$ cat src/rtl/hazard_control.sv
// ---------------------------------------------------------------------------
// hazard_control
//
// Stall/flush controller for the 5-stage pipeline. It covers the hazards that
// operand forwarding in EX cannot resolve:
//   - load-use: the instruction in ID needs the result of a load still in EX.
//     One bubble is inserted, and the load data is then forwarded from MEM.
//   - memory wait: the MEM stage is blocked on dmem, so the whole front of
//     the pipeline is frozen.
//   - taken branch/jump resolved in EX: the younger instructions in IF/ID and
//     ID are squashed.
// It also keeps saturating performance counters and a sticky dmem-timeout flag.
//
// Parameters
//   CNT_W        width of the stall_cycles / flush_count counters
//   MEM_TIMEOUT  number of consecutive dmem-wait cycles that raise mem_timeout
//
// Ports
//   clk, rst            clock; asynchronous active-high reset
//   ID_rs1, ID_rs2      source registers of the instruction in ID
//   ID_ValidReg[2:0]    [0] rd written, [1] rs1 read, [2] rs2 read
//   EX_rd, EX_ValidReg  destination register and valid bits of the EX instr
//   EX_is_load          the EX instruction is a load
//   EX_branch_taken     the EX instruction redirects the PC this cycle
//   MEM_req, MEM_ready  dmem access active / completing this cycle
//   PC_stall .. MEM_WB_bubble  per-stage hold / squash / NOP-insert controls
//                       (combinational from state and inputs)
//   mem_timeout         sticky flag: dmem wait reached MEM_TIMEOUT cycles
//   stall_cycles        saturating count of cycles with PC_stall=1
//   flush_count         saturating count of branch flushes
// ---------------------------------------------------------------------------
module hazard_control #(
    parameter int CNT_W       = 32,
    parameter int MEM_TIMEOUT = 64
) (
    input  logic             clk,
    input  logic             rst,
    input  logic [4:0]       ID_rs1,
    input  logic [4:0]       ID_rs2,
    input  logic [2:0]       ID_ValidReg,
    input  logic [4:0]       EX_rd,
    input  logic [2:0]       EX_ValidReg,
    input  logic             EX_is_load,
    input  logic             EX_branch_taken,
    input  logic             MEM_req,
    input  logic             MEM_ready,
    output logic             PC_stall,
    output logic             IF_ID_stall,
    output logic             IF_ID_flush,
    output logic             ID_EX_stall,
    output logic             ID_EX_bubble,
    output logic             EX_MEM_stall,
    output logic             MEM_WB_bubble,
    output logic             mem_timeout,
    output logic [CNT_W-1:0] stall_cycles,
    output logic [CNT_W-1:0] flush_count
);

    // The wait counter only needs to reach MEM_TIMEOUT; it saturates there.
    localparam int                WAIT_W    = $clog2(MEM_TIMEOUT + 1);
    localparam logic [WAIT_W-1:0] WAIT_MAX  = WAIT_W'(MEM_TIMEOUT);
    localparam logic [WAIT_W-1:0] WAIT_LAST = WAIT_W'(MEM_TIMEOUT - 1);
    localparam logic [CNT_W-1:0]  CNT_MAX   = {CNT_W{1'b1}};

    typedef enum logic [1:0] {
        ST_RUN      = 2'd0,
        ST_LOAD_USE = 2'd1,
        ST_MEM_WAIT = 2'd2
    } state_t;

    state_t             r_state;
    state_t             w_next_state;

    logic               w_mem_wait;
    logic               w_rs1_hit;
    logic               w_rs2_hit;
    logic               w_load_use;

    logic [WAIT_W-1:0]  r_wait_cnt;
    logic               r_mem_timeout;
    logic [CNT_W-1:0]   r_stall_cycles;
    logic [CNT_W-1:0]   r_flush_count;

    // Saturating increment: a counter parked at all-ones never wraps to zero.
    function automatic logic [CNT_W-1:0] sat_inc(input logic [CNT_W-1:0] value);
        logic [CNT_W-1:0] result;
        if (value == CNT_MAX) begin
            result = value;
        end else begin
            result = value + CNT_W'(1);
        end
        return result;
    endfunction

    // Hazard detection terms.
    assign w_mem_wait = MEM_req & ~MEM_ready;
    assign w_rs1_hit  = ID_ValidReg[1] & (ID_rs1 == EX_rd);
    assign w_rs2_hit  = ID_ValidReg[2] & (ID_rs2 == EX_rd);
    // x0 is hard-wired to zero, so a load targeting it never creates a hazard.
    assign w_load_use = EX_is_load & EX_ValidReg[0] & (EX_rd != 5'd0) &
                        (w_rs1_hit | w_rs2_hit);

    // Next-state and control-output decode in fixed priority order.
    always_comb begin
        w_next_state  = ST_RUN;
        PC_stall      = 1'b0;
        IF_ID_stall   = 1'b0;
        IF_ID_flush   = 1'b0;
        ID_EX_stall   = 1'b0;
        ID_EX_bubble  = 1'b0;
        EX_MEM_stall  = 1'b0;
        MEM_WB_bubble = 1'b0;
        if (rst) begin
            // Reset forces every control low without waiting for an edge.
            w_next_state = ST_RUN;
        end else if (w_mem_wait) begin
            // Freeze everything up to EX/MEM; branch and load-use are simply
            // re-evaluated once the access completes because EX is frozen.
            PC_stall      = 1'b1;
            IF_ID_stall   = 1'b1;
            ID_EX_stall   = 1'b1;
            EX_MEM_stall  = 1'b1;
            MEM_WB_bubble = 1'b1;
            w_next_state  = ST_MEM_WAIT;
        end else if (EX_branch_taken) begin
            // A taken branch squashes the dependent instruction anyway, so it
            // wins over any load-use hazard seen in the same cycle.
            IF_ID_flush  = 1'b1;
            ID_EX_bubble = 1'b1;
            w_next_state = ST_RUN;
        end else if (w_load_use && (r_state != ST_LOAD_USE)) begin
            // One bubble is enough: afterwards the load sits in MEM and its
            // data reaches the consumer through the forwarding network.
            PC_stall     = 1'b1;
            IF_ID_stall  = 1'b1;
            ID_EX_bubble = 1'b1;
            w_next_state = ST_LOAD_USE;
        end else begin
            w_next_state = ST_RUN;
        end
    end

    // State register.
    always_ff @(posedge clk or posedge rst) begin
        if (rst) begin
            r_state <= ST_RUN;
        end else begin
            case (w_next_state)
                ST_RUN:      r_state <= ST_RUN;
                ST_LOAD_USE: r_state <= ST_LOAD_USE;
                ST_MEM_WAIT: r_state <= ST_MEM_WAIT;
                default:     r_state <= ST_RUN;
            endcase
        end
    end

    // Consecutive dmem-wait counter and the sticky timeout flag it drives.
    always_ff @(posedge clk or posedge rst) begin
        if (rst) begin
            r_wait_cnt    <= {WAIT_W{1'b0}};
            r_mem_timeout <= 1'b0;
        end else begin
            if (w_mem_wait) begin
                if (r_wait_cnt != WAIT_MAX) begin
                    r_wait_cnt <= r_wait_cnt + WAIT_W'(1);
                end else begin
                    r_wait_cnt <= r_wait_cnt;
                end
            end else begin
                r_wait_cnt <= {WAIT_W{1'b0}};
            end
            // Raised on the edge that closes the MEM_TIMEOUT-th wait cycle;
            // only reset clears it.
            if (w_mem_wait && (r_wait_cnt == WAIT_LAST)) begin
                r_mem_timeout <= 1'b1;
            end else begin
                r_mem_timeout <= r_mem_timeout;
            end
        end
    end

    // Saturating performance counters.
    always_ff @(posedge clk or posedge rst) begin
        if (rst) begin
            r_stall_cycles <= {CNT_W{1'b0}};
            r_flush_count  <= {CNT_W{1'b0}};
        end else begin
            if (PC_stall) begin
                r_stall_cycles <= sat_inc(r_stall_cycles);
            end else begin
                r_stall_cycles <= r_stall_cycles;
            end
            if (IF_ID_flush) begin
                r_flush_count <= sat_inc(r_flush_count);
            end else begin
                r_flush_count <= r_flush_count;
            end
        end
    end

    assign mem_timeout  = r_mem_timeout;
    assign stall_cycles = r_stall_cycles;
    assign flush_count  = r_flush_count;

endmodule

$ cat config.mk
export PLATFORM = asap7
export DESIGN_NAME = hazard_control
export DESIGN_NICKNAME = d
export VERILOG_FILES = /design/src/rtl/hazard_control.sv
export SDC_FILE = /design/constraint.sdc
export NUM_CORES = 1
export LEC_CHECK = 0
export ABC_CLOCK_PERIOD_IN_PS = 1080
export BUFFER_PORTS_ARGS = -buffer_cell BUFx2_ASAP7_75t_R
export CAP_MARGIN = 10
export CELL_PAD_IN_SITES_DETAIL_PLACEMENT = 1
export CELL_PAD_IN_SITES_GLOBAL_PLACEMENT = 2
export CORE_ASPECT_RATIO = 0.7
export CORE_MARGIN = 0.5
export CORE_UTILIZATION = 40
export CORNER = BC
export DETAILED_ROUTE_END_ITERATION = 10
export PLACE_DENSITY = 0.88
export SYNTH_ARGS = -nofsm -noshare
export SYNTH_HDL_FRONTEND = slang
export SYNTH_SLANG_ARGS = --single-unit
export TNS_END_PERCENT = 30
$ cat constraint.sdc
# times in ps, capacitances in fF
create_clock -name clk -period 1080 [get_ports clk]
set_input_delay 216 -clock clk [delete_from_list [all_inputs] [get_ports clk]]
set_output_delay 216 -clock clk [all_outputs]
set_load 5 [all_outputs]
==> results.py, run 1 <==
metrics = {
    "drt": {
        "drt_iter0_drc": 128,
        "wl_um": 1120,
        "dr.pass1.iters": 3,
        "dr_wl_m3_um": 492,
        "route.detailed.drc": 0,
        "antenna_left": 0,
        "wl_m2_um": 482,
        "via_per_inst": 6.28,
        "wl_m4_um": 102,
        "vias": 4033,
        "detail_route.wl_per_cell_um": 1.74,
    },
    "floorplanning": {
        "die_h_um": 11.2,
        "placementRows": 37,
        "start_util_pct": 41.2,
        "dieArea_um2": 175,
        "ios": 99,
        "fp.coreArea_um2": 145,
        "dieWidth_um": 15.6,
    },
    "pwr": {
        "p_seq_share_pct": 39.7,
        "pwr_density_cell_mw_per_mm2": 4720,
        "intPower_uw": 212,
        "comb_power_share_pct": 36.6,
        "power_frac_clock_pct": 23.8,
        "peakVddDrop_mv": 1.39,
        "p_leak_uw": 0.0424,
        "switching_share_pct": 38.6,
        "power_switching_uw": 133,
    },
    "cts": {
        "cts.sinks": 74,
        "root_buffer": "BUFx4",
        "h-tree-depth": 3,
        "clock_latency_ps": 48,
        "cts_setup_buffers": 0,
        "path_clk_slew_ps": 17,
        "cts_hold_buf": 0,
        "clock_path_buffers": 2,
        "cts_tree": "built",
        "cts.repair.resized": 0,
        "cts_made_buffers": 9,
    },
    "timing": {
        "max_freq_mhz": 1520,
        "period_needed_ps": 659,
        "tightestPinTransition_ps": 217,
        "fin_setup_tns_ps": 0,
        "slew_viol_final": 0,
        "setup_violations": 0,
        "period_share_pct": 61.0,
        "rsz0062_at_grt": "false",
        "clock_skew_ps": 2.75,
        "fin_ws_ps": 421,
        "final_hold_viol_count": 0,
        "slew_headroom_pct": 32.2,
    },
    "finish": {
        "final_cell_mix": "96 x BUFx2, 79 x INVx1, 74 x DFFASRHQNx1, 74 x TIEHIx1, 37 x XNOR2x2",
        "drive_above_1_share_pct": 31.9,
        "final_common_cell": "BUFx2",
        "fin_cells": 642,
        "diodes": 0,
        "layout.nets": 590,
        "final_area_um2": 73.1,
        "areaGrowthSynthToFinish_pct": 22.2,
        "utilization_pct": 50.4,
    },
    "run": {
        "maxCapViolations": 0,
    },
    "min_path": {
        "whs_path_depth": 1,
        "min_path_type": "flop to flop",
    },
    "synth": {
        "ys_seq_elements": 74,
        "synthDistinctLibCells": 33,
        "yosys.area.top_type": "DFFASRHQNx1",
        "syn-instance-count": 394,
        "yosys_most_used_dff": "DFFASRHQNx1",
        "synth.top_cell.area_share_pct": 46.9,
        "synth-seq-area-share_pct": 46.9,
        "ys_top_cells_by_area": "DFFASRHQNx1 47%, XNOR2x2 9.9%, XNOR2x1 7.0%, INVx1 5.9%, AND3x1 3.8%",
        "netlist_area_um2": 59.8,
        "avgSynthCellArea_um2": 0.152,
        "async_flop_share_pct": 100,
        "ys_warn_count": 1,
    },
    "placed_design": {
        "hpwl_um": 864,
        "place_inst": 626,
        "io_buffers": 95,
        "pre_cts_ws_ps": 424,
        "place_area_um2": 71.0,
        "place_congestion": 0.558,
    },
    "setup_path": {
        "crit_type": "primary input to output pin",
        "ff2ff_path_depth": 6,
        "critPathMaxFanout": 37,
        "critPathLaunchType": "primary input",
        "crit_required_ps": 864,
        "endpoint_kind": "output pin",
        "critPathArrivalTime_ps": 443,
    },
    "outcome": {
        "status": "finished clean",
    },
    "global_routing": {
        "grt_use_total_pct": 8.33,
        "grt_first_pass_wirelength_um": 1860,
        "grt_pass1_vias": 3946,
        "overflow": 0,
        "grt_max_degree": 66,
    },
}
-- cell usage after synthesis (2+ instances only) --
library cell  count
OR5x1             8
BUFx6f            3
OR3x1            16
AND4x1           21
DFFASRHQNx1      74
XNOR2x2          37
INVx1            80
OR4x1            16
BUFx3             4
NAND3x1           3
XNOR2x1          24
NAND2x1           6
AND3x2            3
BUFx2             3
AND3x1           26
AND2x2           17
OAI21x1           6
AND5x1            4
AO32x1            2
NOR3x1            2
NOR2x1           17
OR2x2             4
AOI21x1           8
-- layout make-up --
| class | instances | area [µm²] |
|---|---|---|
| well taps | 74 | 2.16 |
| multi-input cells | 228 | 27.1 |
| fillers | 1013 | 72.0 |
| repair buffers | 96 | 7.01 |
| clock buffers | 14 | 1.87 |
| inverters | 80 | 3.51 |
| tie cells | 74 | 3.24 |
| flip-flops and latches | 74 | 28.1 |
| clock inverters | 2 | 0.175 |
-- registers in the layout, indices dropped and copies added (netlist names) --
| register | count |
|---|---|
| flush_count | 32 |
| mem_timeout | 1 |
| r_state | 2 |
| r_wait_cnt | 7 |
| stall_cycles | 32 |
-- worst max-delay path, cell delays in order --
cell	delay [ps]
BUFx2	14
XNOR2x2	21
AND4x1	21
AO32x1	20
AO32x1	90
BUFx2	40
-- path summary, 6_finish.rpt --
kind	endpoint	startpoint	slack [ps]
setup / recovery	PC_stall	EX_rd[0]	421
hold / removal	mem_timeout$_DFFE_PP0P_	mem_timeout$_DFFE_PP0P_	38
setup reg to reg	stall_cycles[21]$_DFFE_PP0P_	r_state[0]$_DFF_PP0_	811
hold reg to reg	mem_timeout$_DFFE_PP0P_	mem_timeout$_DFFE_PP0P_	38
max in group asynchronous	flush_count[7]$_DFFE_PP0P_	rst	805
min in group asynchronous	r_state[1]$_DFF_PP0_	rst	178
-- metrics by stage --
stage | total power [µW] | hold WS (ps)
detailed placement | 266 | 37.0
global placement | 265 | 38.1
global route | 357 | 39.7
finish | 345 | 38.1
CTS | 347 | 37.9
floorplan | 235 | 35.9
-- power groups by stage --
stage          Clock [µW]  Sequential (µW)  Combinational (µW)
5_1_grt              86.4              139                 132
2_1_floorplan           0              137                97.4
4_1_cts              83.2              137                 127
3_5_place_dp            0              140                 126
3_3_place_gp            0              139                 125
6_report             82.1              137                 126
-- layer usage --
metal,vias to the layer above,GRT usage (%),share of wire (%)
M2,2254,19.8,43
M1,1510,-,-
M5,0,2.63,3.7
M7,-,0,0
M4,63,4.18,9.1
M6,0,0,0
M3,206,14.7,44
-- kinds of logic after synthesis --
logic type | Yosys count | share of synthesized area, %
XOR/XNOR | 62 | 17.2
AND/OR/NAND/NOR | 146 | 23.8
other | 1 | 0.0732
AO/OA/AOI/OAI | 20 | 4.22
buffers and inverters | 91 | 7.73
flip-flops | 74 | 46.9
Note: power is estimated with default switching activity, not from simulation.
==> run 2: changes to the inputs <==
Settings changed: ABC_AREA set to 1, ABC_CLOCK_PERIOD_IN_PS 1080 to 640, CORE_UTILIZATION 40 to 38, PLACE_DENSITY 0.88 to 0.84.
Clock period 1080 ps to 640 ps, I/O delays scaled along.
==> run 2 against run 1 <==
- count of clock-buffer cells in the layout unchanged
- critical path depth rose by 4
- total power up 120%
==> results.py, run 2 <==
metrics = {
    "synth": {
        "ys_seq_elements": 74,
        "async_flop_share_pct": 100,
        "ys_warn_count": 1,
        "synthDistinctLibCells": 34,
        "yosysMostFrequentCell": "INVx1",
        "avgSynthCellArea_um2": 0.133,
        "yosys_most_used_dff": "DFFASRHQNx1",
        "synth-seq-area-share_pct": 35.7,
        "ys_top_cells_by_area": "DFFASRHQNx1 36%, NOR2x1 9.9%, XOR2x2 9.2%, NAND2x1 6.2%, INVx1 5.3%",
        "netlist_area_um2": 78.6,
        "synth.top_cell.area_share_pct": 35.7,
        "ys_top_cells_by_count": "95 x INVx1, 89 x NOR2x1, 74 x DFFASRHQNx1",
        "yosys.area.top_type": "DFFASRHQNx1",
        "syn-instance-count": 592,
    },
    "drt": {
        "vias": 5481,
        "dr.pass1.iters": 3,
        "route.detailed.drc": 0,
        "antenna_left": 0,
        "wl_m4_um": 135,
        "wl_um": 1670,
        "detail_route.wl_per_cell_um": 1.96,
        "wl_m2_um": 737,
        "via_per_inst": 6.45,
        "drt_iter0_drc": 89,
        "dr_wl_m3_um": 759,
    },
    "setup_path": {
        "critPathLaunchType": "primary input",
        "crit_family": "buffers and inverters",
        "crit_slowest_cell": "OAI21x1",
        "r2r-end": "stall_cycles[24]$_DFFE_PP0P_",
        "r2r_slack_ps": 254,
        "max_stage_delay_ps": 40,
        "endpoint_kind": "output pin",
        "critPathMaxFanout": 14,
        "ff2ff_path_depth": 8,
        "critPathBufInv": 3,
        "crit_required_ps": 512,
        "crit_top_cell": "NAND2x1",
        "crit_type": "primary input to output pin",
        "crit_chain": "BUFx2 > INVx1 > NAND2x1 > NAND2x1 > NOR2x1 > NAND2x1 > NOR2x1 > OAI21x1 > OAI21x1 > BUFx2",
        "reg2reg_from": "stall_cycles[0]$_DFFE_PP0P_",
        "critPathArrivalTime_ps": 304,
    },
    "timing": {
        "final_hold_viol_count": 0,
        "tightestPinTransition_ps": 153,
        "slew_viol_final": 0,
        "fin_setup_tns_ps": 0,
        "period_share_pct": 67.4,
        "setup_violations": 0,
        "max_freq_mhz": 2320,
        "period_needed_ps": 432,
        "rsz0062_at_grt": "false",
        "clock_skew_ps": 3.21,
        "slew_headroom_pct": 52.0,
    },
    "floorplanning": {
        "fp.coreArea_um2": 203,
        "dieWidth_um": 18.2,
        "placementRows": 44,
        "ios": 99,
        "start_util_pct": 38.6,
        "die_h_um": 13.0,
        "dieArea_um2": 237,
    },
    "cts": {
        "cts.repair.resized": 0,
        "path_clk_slew_ps": 17,
        "h-tree-depth": 3,
        "clock_latency_ps": 48,
        "cts.sinks": 74,
        "cts_tree": "built",
        "cts_made_buffers": 9,
        "root_buffer": "BUFx4",
        "cts_hold_buf": 0,
        "cts_setup_buffers": 0,
        "clock_path_buffers": 2,
    },
    "run": {
        "maxCapViolations": 0,
    },
    "min_path": {
        "hold_start": "mem_timeout$_DFFE_PP0P_",
        "min_path_type": "flop to flop",
        "hold_path_end": "mem_timeout$_DFFE_PP0P_",
        "whs_path_depth": 1,
    },
    "placed_design": {
        "hpwl_um": 1270,
        "place_congestion": 0.558,
        "place_inst": 835,
        "place_area_um2": 90.1,
        "io_buffers": 95,
    },
    "global_routing": {
        "grt_use_total_pct": 9.12,
        "grt_first_pass_wirelength_um": 2710,
        "grt_max_degree": 65,
        "overflow": 0,
        "grt_pass1_vias": 5411,
    },
    "pwr": {
        "pwr_density_cell_mw_per_mm2": 8300,
        "p_leak_uw": 0.0498,
        "peakVddDrop_mv": 1.84,
    },
    "finish": {
        "drive_above_1_share_pct": 28.6,
        "final_area_um2": 91.9,
        "areaGrowthSynthToFinish_pct": 17.0,
        "n_fill_cell": 1397,
        "final_cell_mix": "97 x BUFx2, 94 x INVx1, 89 x NOR2x1, 74 x DFFASRHQNx1, 74 x TIEHIx1",
        "diodes": 0,
        "fin_cells": 850,
        "layout.nets": 785,
        "final_common_cell": "BUFx2",
    },
    "outcome": {
        "status": "finished clean",
    },
}
==> run 2: changes by cell type in the layout (fill, tap and decap cells not counted), moves of 14 or more <==
| cell | before | now |
|---|---|---|
| AOI21x1 | 8 | 33 |
| NOR3x1 | 2 | 24 |
| NAND2x1 | 6 | 56 |
| XOR2x2 | 1 | 45 |
| INVx1 | 79 | 94 |
| OR4x1 | 16 | 2 |
| OR3x1 | 16 | 1 |
| AND4x1 | 21 | 5 |
| XNOR2x1 | 24 | 0 |
| OAI21x1 | 6 | 30 |
| XNOR2x2 | 37 | 3 |
| AO21x1 | 1 | 17 |
| NOR2x1 | 17 | 89 |
==> run 2: worst max-delay path by stage <==
stage	depth (start not counted)	end	startpoint	slack [ps]
global route	10	PC_stall	EX_rd[0]	197
floorplan	7	PC_stall	rst	70
CTS	10	PC_stall	EX_rd[0]	207
finish	10	PC_stall	EX_rd[0]	208
global placement	10	PC_stall	EX_rd[0]	209
detailed placement	10	PC_stall	EX_rd[0]	208
==> run 2: cell type report <==
class / count / area (µm²) / area share (%)
Clock buffer: 14 / 1.71 / 1.86
Clock inverter: 1 / 0.0729 / 0.0793
Inverter: 106 / 4.81 / 5.24
Multi-Input combinational cell: 393 / 43.9 / 47.8
Sequential cell: 74 / 28.1 / 30.5
Tap cell: 88 / 2.57 / 2.79
Tie cell: 74 / 3.24 / 3.52
Timing Repair Buffer: 100 / 7.57 / 8.23
==> run 2: per-layer routing <==
| layer | share of wire (%) | track usage [%] |
|---|---|---|
| M3 | 46 | 17.0 |
| M4 | 8.1 | 2.67 |
| M2 | 44 | 23.2 |
| M5 | 2.1 | 1.77 |
| M7 | 0 | 0 |
| M6 | 0 | 0 |
==> run 2: per-stage QoR <==
step / hold WS (ps) / util, % / power [µW] / setup WS (ps)
global placement: 38.0 / 44.1 / 633 / 209
global route: 40.0 / 45.2 / 793 / 197
finish: 38.3 / 45.2 / 763 / 208
CTS: 39.0 / 45.2 / 770 / 207
floorplan: 36.0 / - / 568 / 70.0
detailed placement: 38.7 / 44.3 / 641 / 208
==> run 2: worst register-to-register path, stage by stage, from the launching register on <==
cell and delay (ps):
DFFASRHQNx1 58, NOR2x2 25, NAND3x2 24, NOR3x2 26, NAND3x2 23, NOR2x2 63
INVx2 90, NAND2x2 44, OAI21x1 18
==> run 2: cell families after synthesis <==
| logic type | synth area share, % |
|---|---|
| flops | 35.7 |
| simple gates | 33.6 |
| compound gates | 12.5 |
| xor+xnor | 9.80 |
| other cells | 0.0557 |
| buf+inv | 8.39 |
==> run 2: where the power goes <==
group          switching [µW]  total (µW)  internal, µW
Combinational             241         400           158
Sequential               39.2         234           195
Clock                    62.2         128          66.2
Total                     343         763           420
==> run 3: changes to the inputs <==
Settings changed: ABC_CLOCK_PERIOD_IN_PS 640 to 430.
Clock period 640 ps to 430 ps, I/O delays scaled along.
==> run 3 against run 2 <==
- sequential cell count is the same
- clock power increased by 65%
- combinational power increased by 48%
- sequential power increased by 49%
- final cell count increased by 0.12%
- sequential share of layout area down 0.063 points
- first-iteration DRC count is 30% lower
- die area unchanged
- critical path type unchanged
- highest routed layer unchanged
==> results.py, run 3 (synthesized netlist as in run 2, its figures left out) <==
metrics = {
    "cts": {
        "root_buffer": "BUFx4",
        "cts_made_buffers": 9,
        "clock_latency_ps": 48,
        "cts_tree": "built",
        "cts_hold_buf": 0,
        "cts.sinks": 74,
        "path_clk_slew_ps": 18,
        "cts.repair.resized": 0,
        "h-tree-depth": 3,
        "cts_setup_buffers": 0,
        "clock_path_buffers": 2,
    },
    "timing": {
        "setup_violations": 0,
        "rsz0062_at_grt": "false",
        "period_needed_ps": 331,
        "max_freq_mhz": 3020,
        "fin_setup_tns_ps": 0,
        "tightestPinTransition_ps": 166,
        "slew_viol_final": 0,
        "final_hold_viol_count": 0,
        "slew_headroom_pct": 48.0,
        "period_share_pct": 76.9,
        "clock_skew_ps": 3.37,
    },
    "pwr": {
        "intPower_uw": 641,
        "p_seq_share_pct": 30.3,
        "power_frac_clock_pct": 18.3,
        "power_switching_uw": 512,
        "peakVddDrop_mv": 3.57,
        "switching_share_pct": 44.4,
        "p_leak_uw": 0.0498,
        "comb_power_share_pct": 51.4,
        "pwr_density_cell_mw_per_mm2": 12500,
    },
    "drt": {
        "wl_um": 1640,
        "detail_route.wl_per_cell_um": 1.92,
        "drt_iter0_drc": 62,
        "route.detailed.drc": 0,
        "antenna_left": 0,
        "dr.pass1.iters": 4,
        "via_per_inst": 6.43,
        "vias": 5476,
    },
    "floorplanning": {
        "ios": 99,
        "fp.coreArea_um2": 203,
        "dieArea_um2": 237,
        "die_h_um": 13.0,
        "placementRows": 44,
        "start_util_pct": 38.6,
        "dieWidth_um": 18.2,
    },
    "setup_path": {
        "ff2ff_path_depth": 8,
        "r2r_slack_ps": 149,
        "endpoint_kind": "output pin",
        "max_stage_delay_ps": 42,
        "crit_required_ps": 344,
        "crit_chain": "BUFx2 > INVx2 > OA211x2 > INVx1 > NAND2x1 > BUFx2",
        "critPathLaunchType": "primary input",
        "crit_type": "primary input to output pin",
        "crit_family": "buffers and inverters",
        "critPathArrivalTime_ps": 245,
        "r2r-end": "stall_cycles[19]$_DFFE_PP0P_",
        "reg2reg_from": "stall_cycles[0]$_DFFE_PP0P_",
        "crit_top_cell": "BUFx2",
        "cp.depth": 6,
        "critPathMaxFanout": 14,
        "critPathBufInv": 4,
        "crit_slowest_cell": "OA211x2",
    },
    "finish": {
        "n_fill_cell": 1330,
        "final_cell_mix": "95 x BUFx2, 94 x INVx1, 89 x NOR2x1, 74 x DFFASRHQNx1, 74 x TIEHIx1",
        "final_common_cell": "BUFx2",
        "drive_above_1_share_pct": 28.7,
        "layout.nets": 786,
        "diodes": 0,
        "areaGrowthSynthToFinish_pct": 17.2,
        "utilization_pct": 45.3,
    },
    "outcome": {
        "status": "finished clean",
    },
    "run": {
        "maxCapViolations": 0,
    },
    "min_path": {
        "min_path_type": "flop to flop",
        "hold_start": "mem_timeout$_DFFE_PP0P_",
        "whs_path_depth": 1,
        "hold_path_end": "mem_timeout$_DFFE_PP0P_",
    },
    "global_routing": {
        "grt_pass1_vias": 5381,
        "grt_first_pass_wirelength_um": 2630,
        "overflow": 0,
        "grt_use_total_pct": 8.85,
        "grt_max_degree": 64,
    },
    "placed_design": {
        "io_buffers": 95,
        "hpwl_um": 1270,
        "place_congestion": 0.553,
    },
}
run 3: cell types whose count changed in the layout (fill, tap and decap cells not counted), sizes merged:
cell  delta
INV      +1
run 3: power groups by stage:
stage	logic, µW	clock network, µW	registers, µW
5_1_grt	619	223	354
4_1_cts	596	216	350
3_5_place_dp	594	0	357
2_1_floorplan	495	0	350
6_report	593	211	349
3_3_place_gp	588	0	355
run 3: cell type report:
| class | count | area, µm² | share of cell area [%] |
|---|---|---|---|
| clock buffer | 13 | 1.85 | 2.01 |
| clock inverter | 2 | 0.175 | 0.190 |
| multi-input combinational | 393 | 43.9 | 47.7 |
| tap | 88 | 2.57 | 2.79 |
| inverter | 106 | 4.81 | 5.22 |
| timing repair buffer | 101 | 7.51 | 8.15 |
| sequential | 74 | 28.1 | 30.5 |
| tie | 74 | 3.24 | 3.51 |
run 3: stage by stage:
stage          hold WS, ps  instances  setup slack (ps)  cell area [µm²]  total power [µW]
2_1_floorplan         36.0        665              31.9             81.8               845
3_3_place_gp          37.7        835              70.6             89.9               943
3_5_place_dp          37.8        836              96.4             90.1               951
4_1_cts               38.2        851              96.1             92.1              1160
5_1_grt               39.8        851              90.4             92.1              1200
6_report              38.2        851              99.2             92.1              1150
run 3: worst reg2reg max path, stage delays in order, from the launching register on:
cell and delay, ps:
DFFASRHQNx1 59, NOR2x2 22, NAND3x2 18, NOR3x2 24
NAND3x2 18, NOR2x2 13, BUFx3 45, NOR2x1 53
AOI21x1 13
run 3: worst max path at each step:
stage	start	endpoint	slack, ps
floorplan	rst	PC_stall	32
global placement	rst	flush_count[22]$_DFFE_PP0P_	71
detailed placement	rst	flush_count[1]$_DFFE_PP0P_	96
CTS	rst	ID_EX_bubble	96
global route	rst	ID_EX_bubble	90
finish	rst	ID_EX_bubble	99
run 3: metal layers:
| metal | wire, µm | vias to the layer above | GRT usage, % |
|---|---|---|---|
| M1 | - | 2093 | - |
| M2 | 739 | 3091 | 22.6 |
| M3 | 726 | 241 | 16.3 |
| M4 | 129 | 51 | 2.52 |
| M5 | 41 | 0 | 1.95 |
| M6 | 0 | 0 | 0 |
| M7 | 0 | - | 0 |
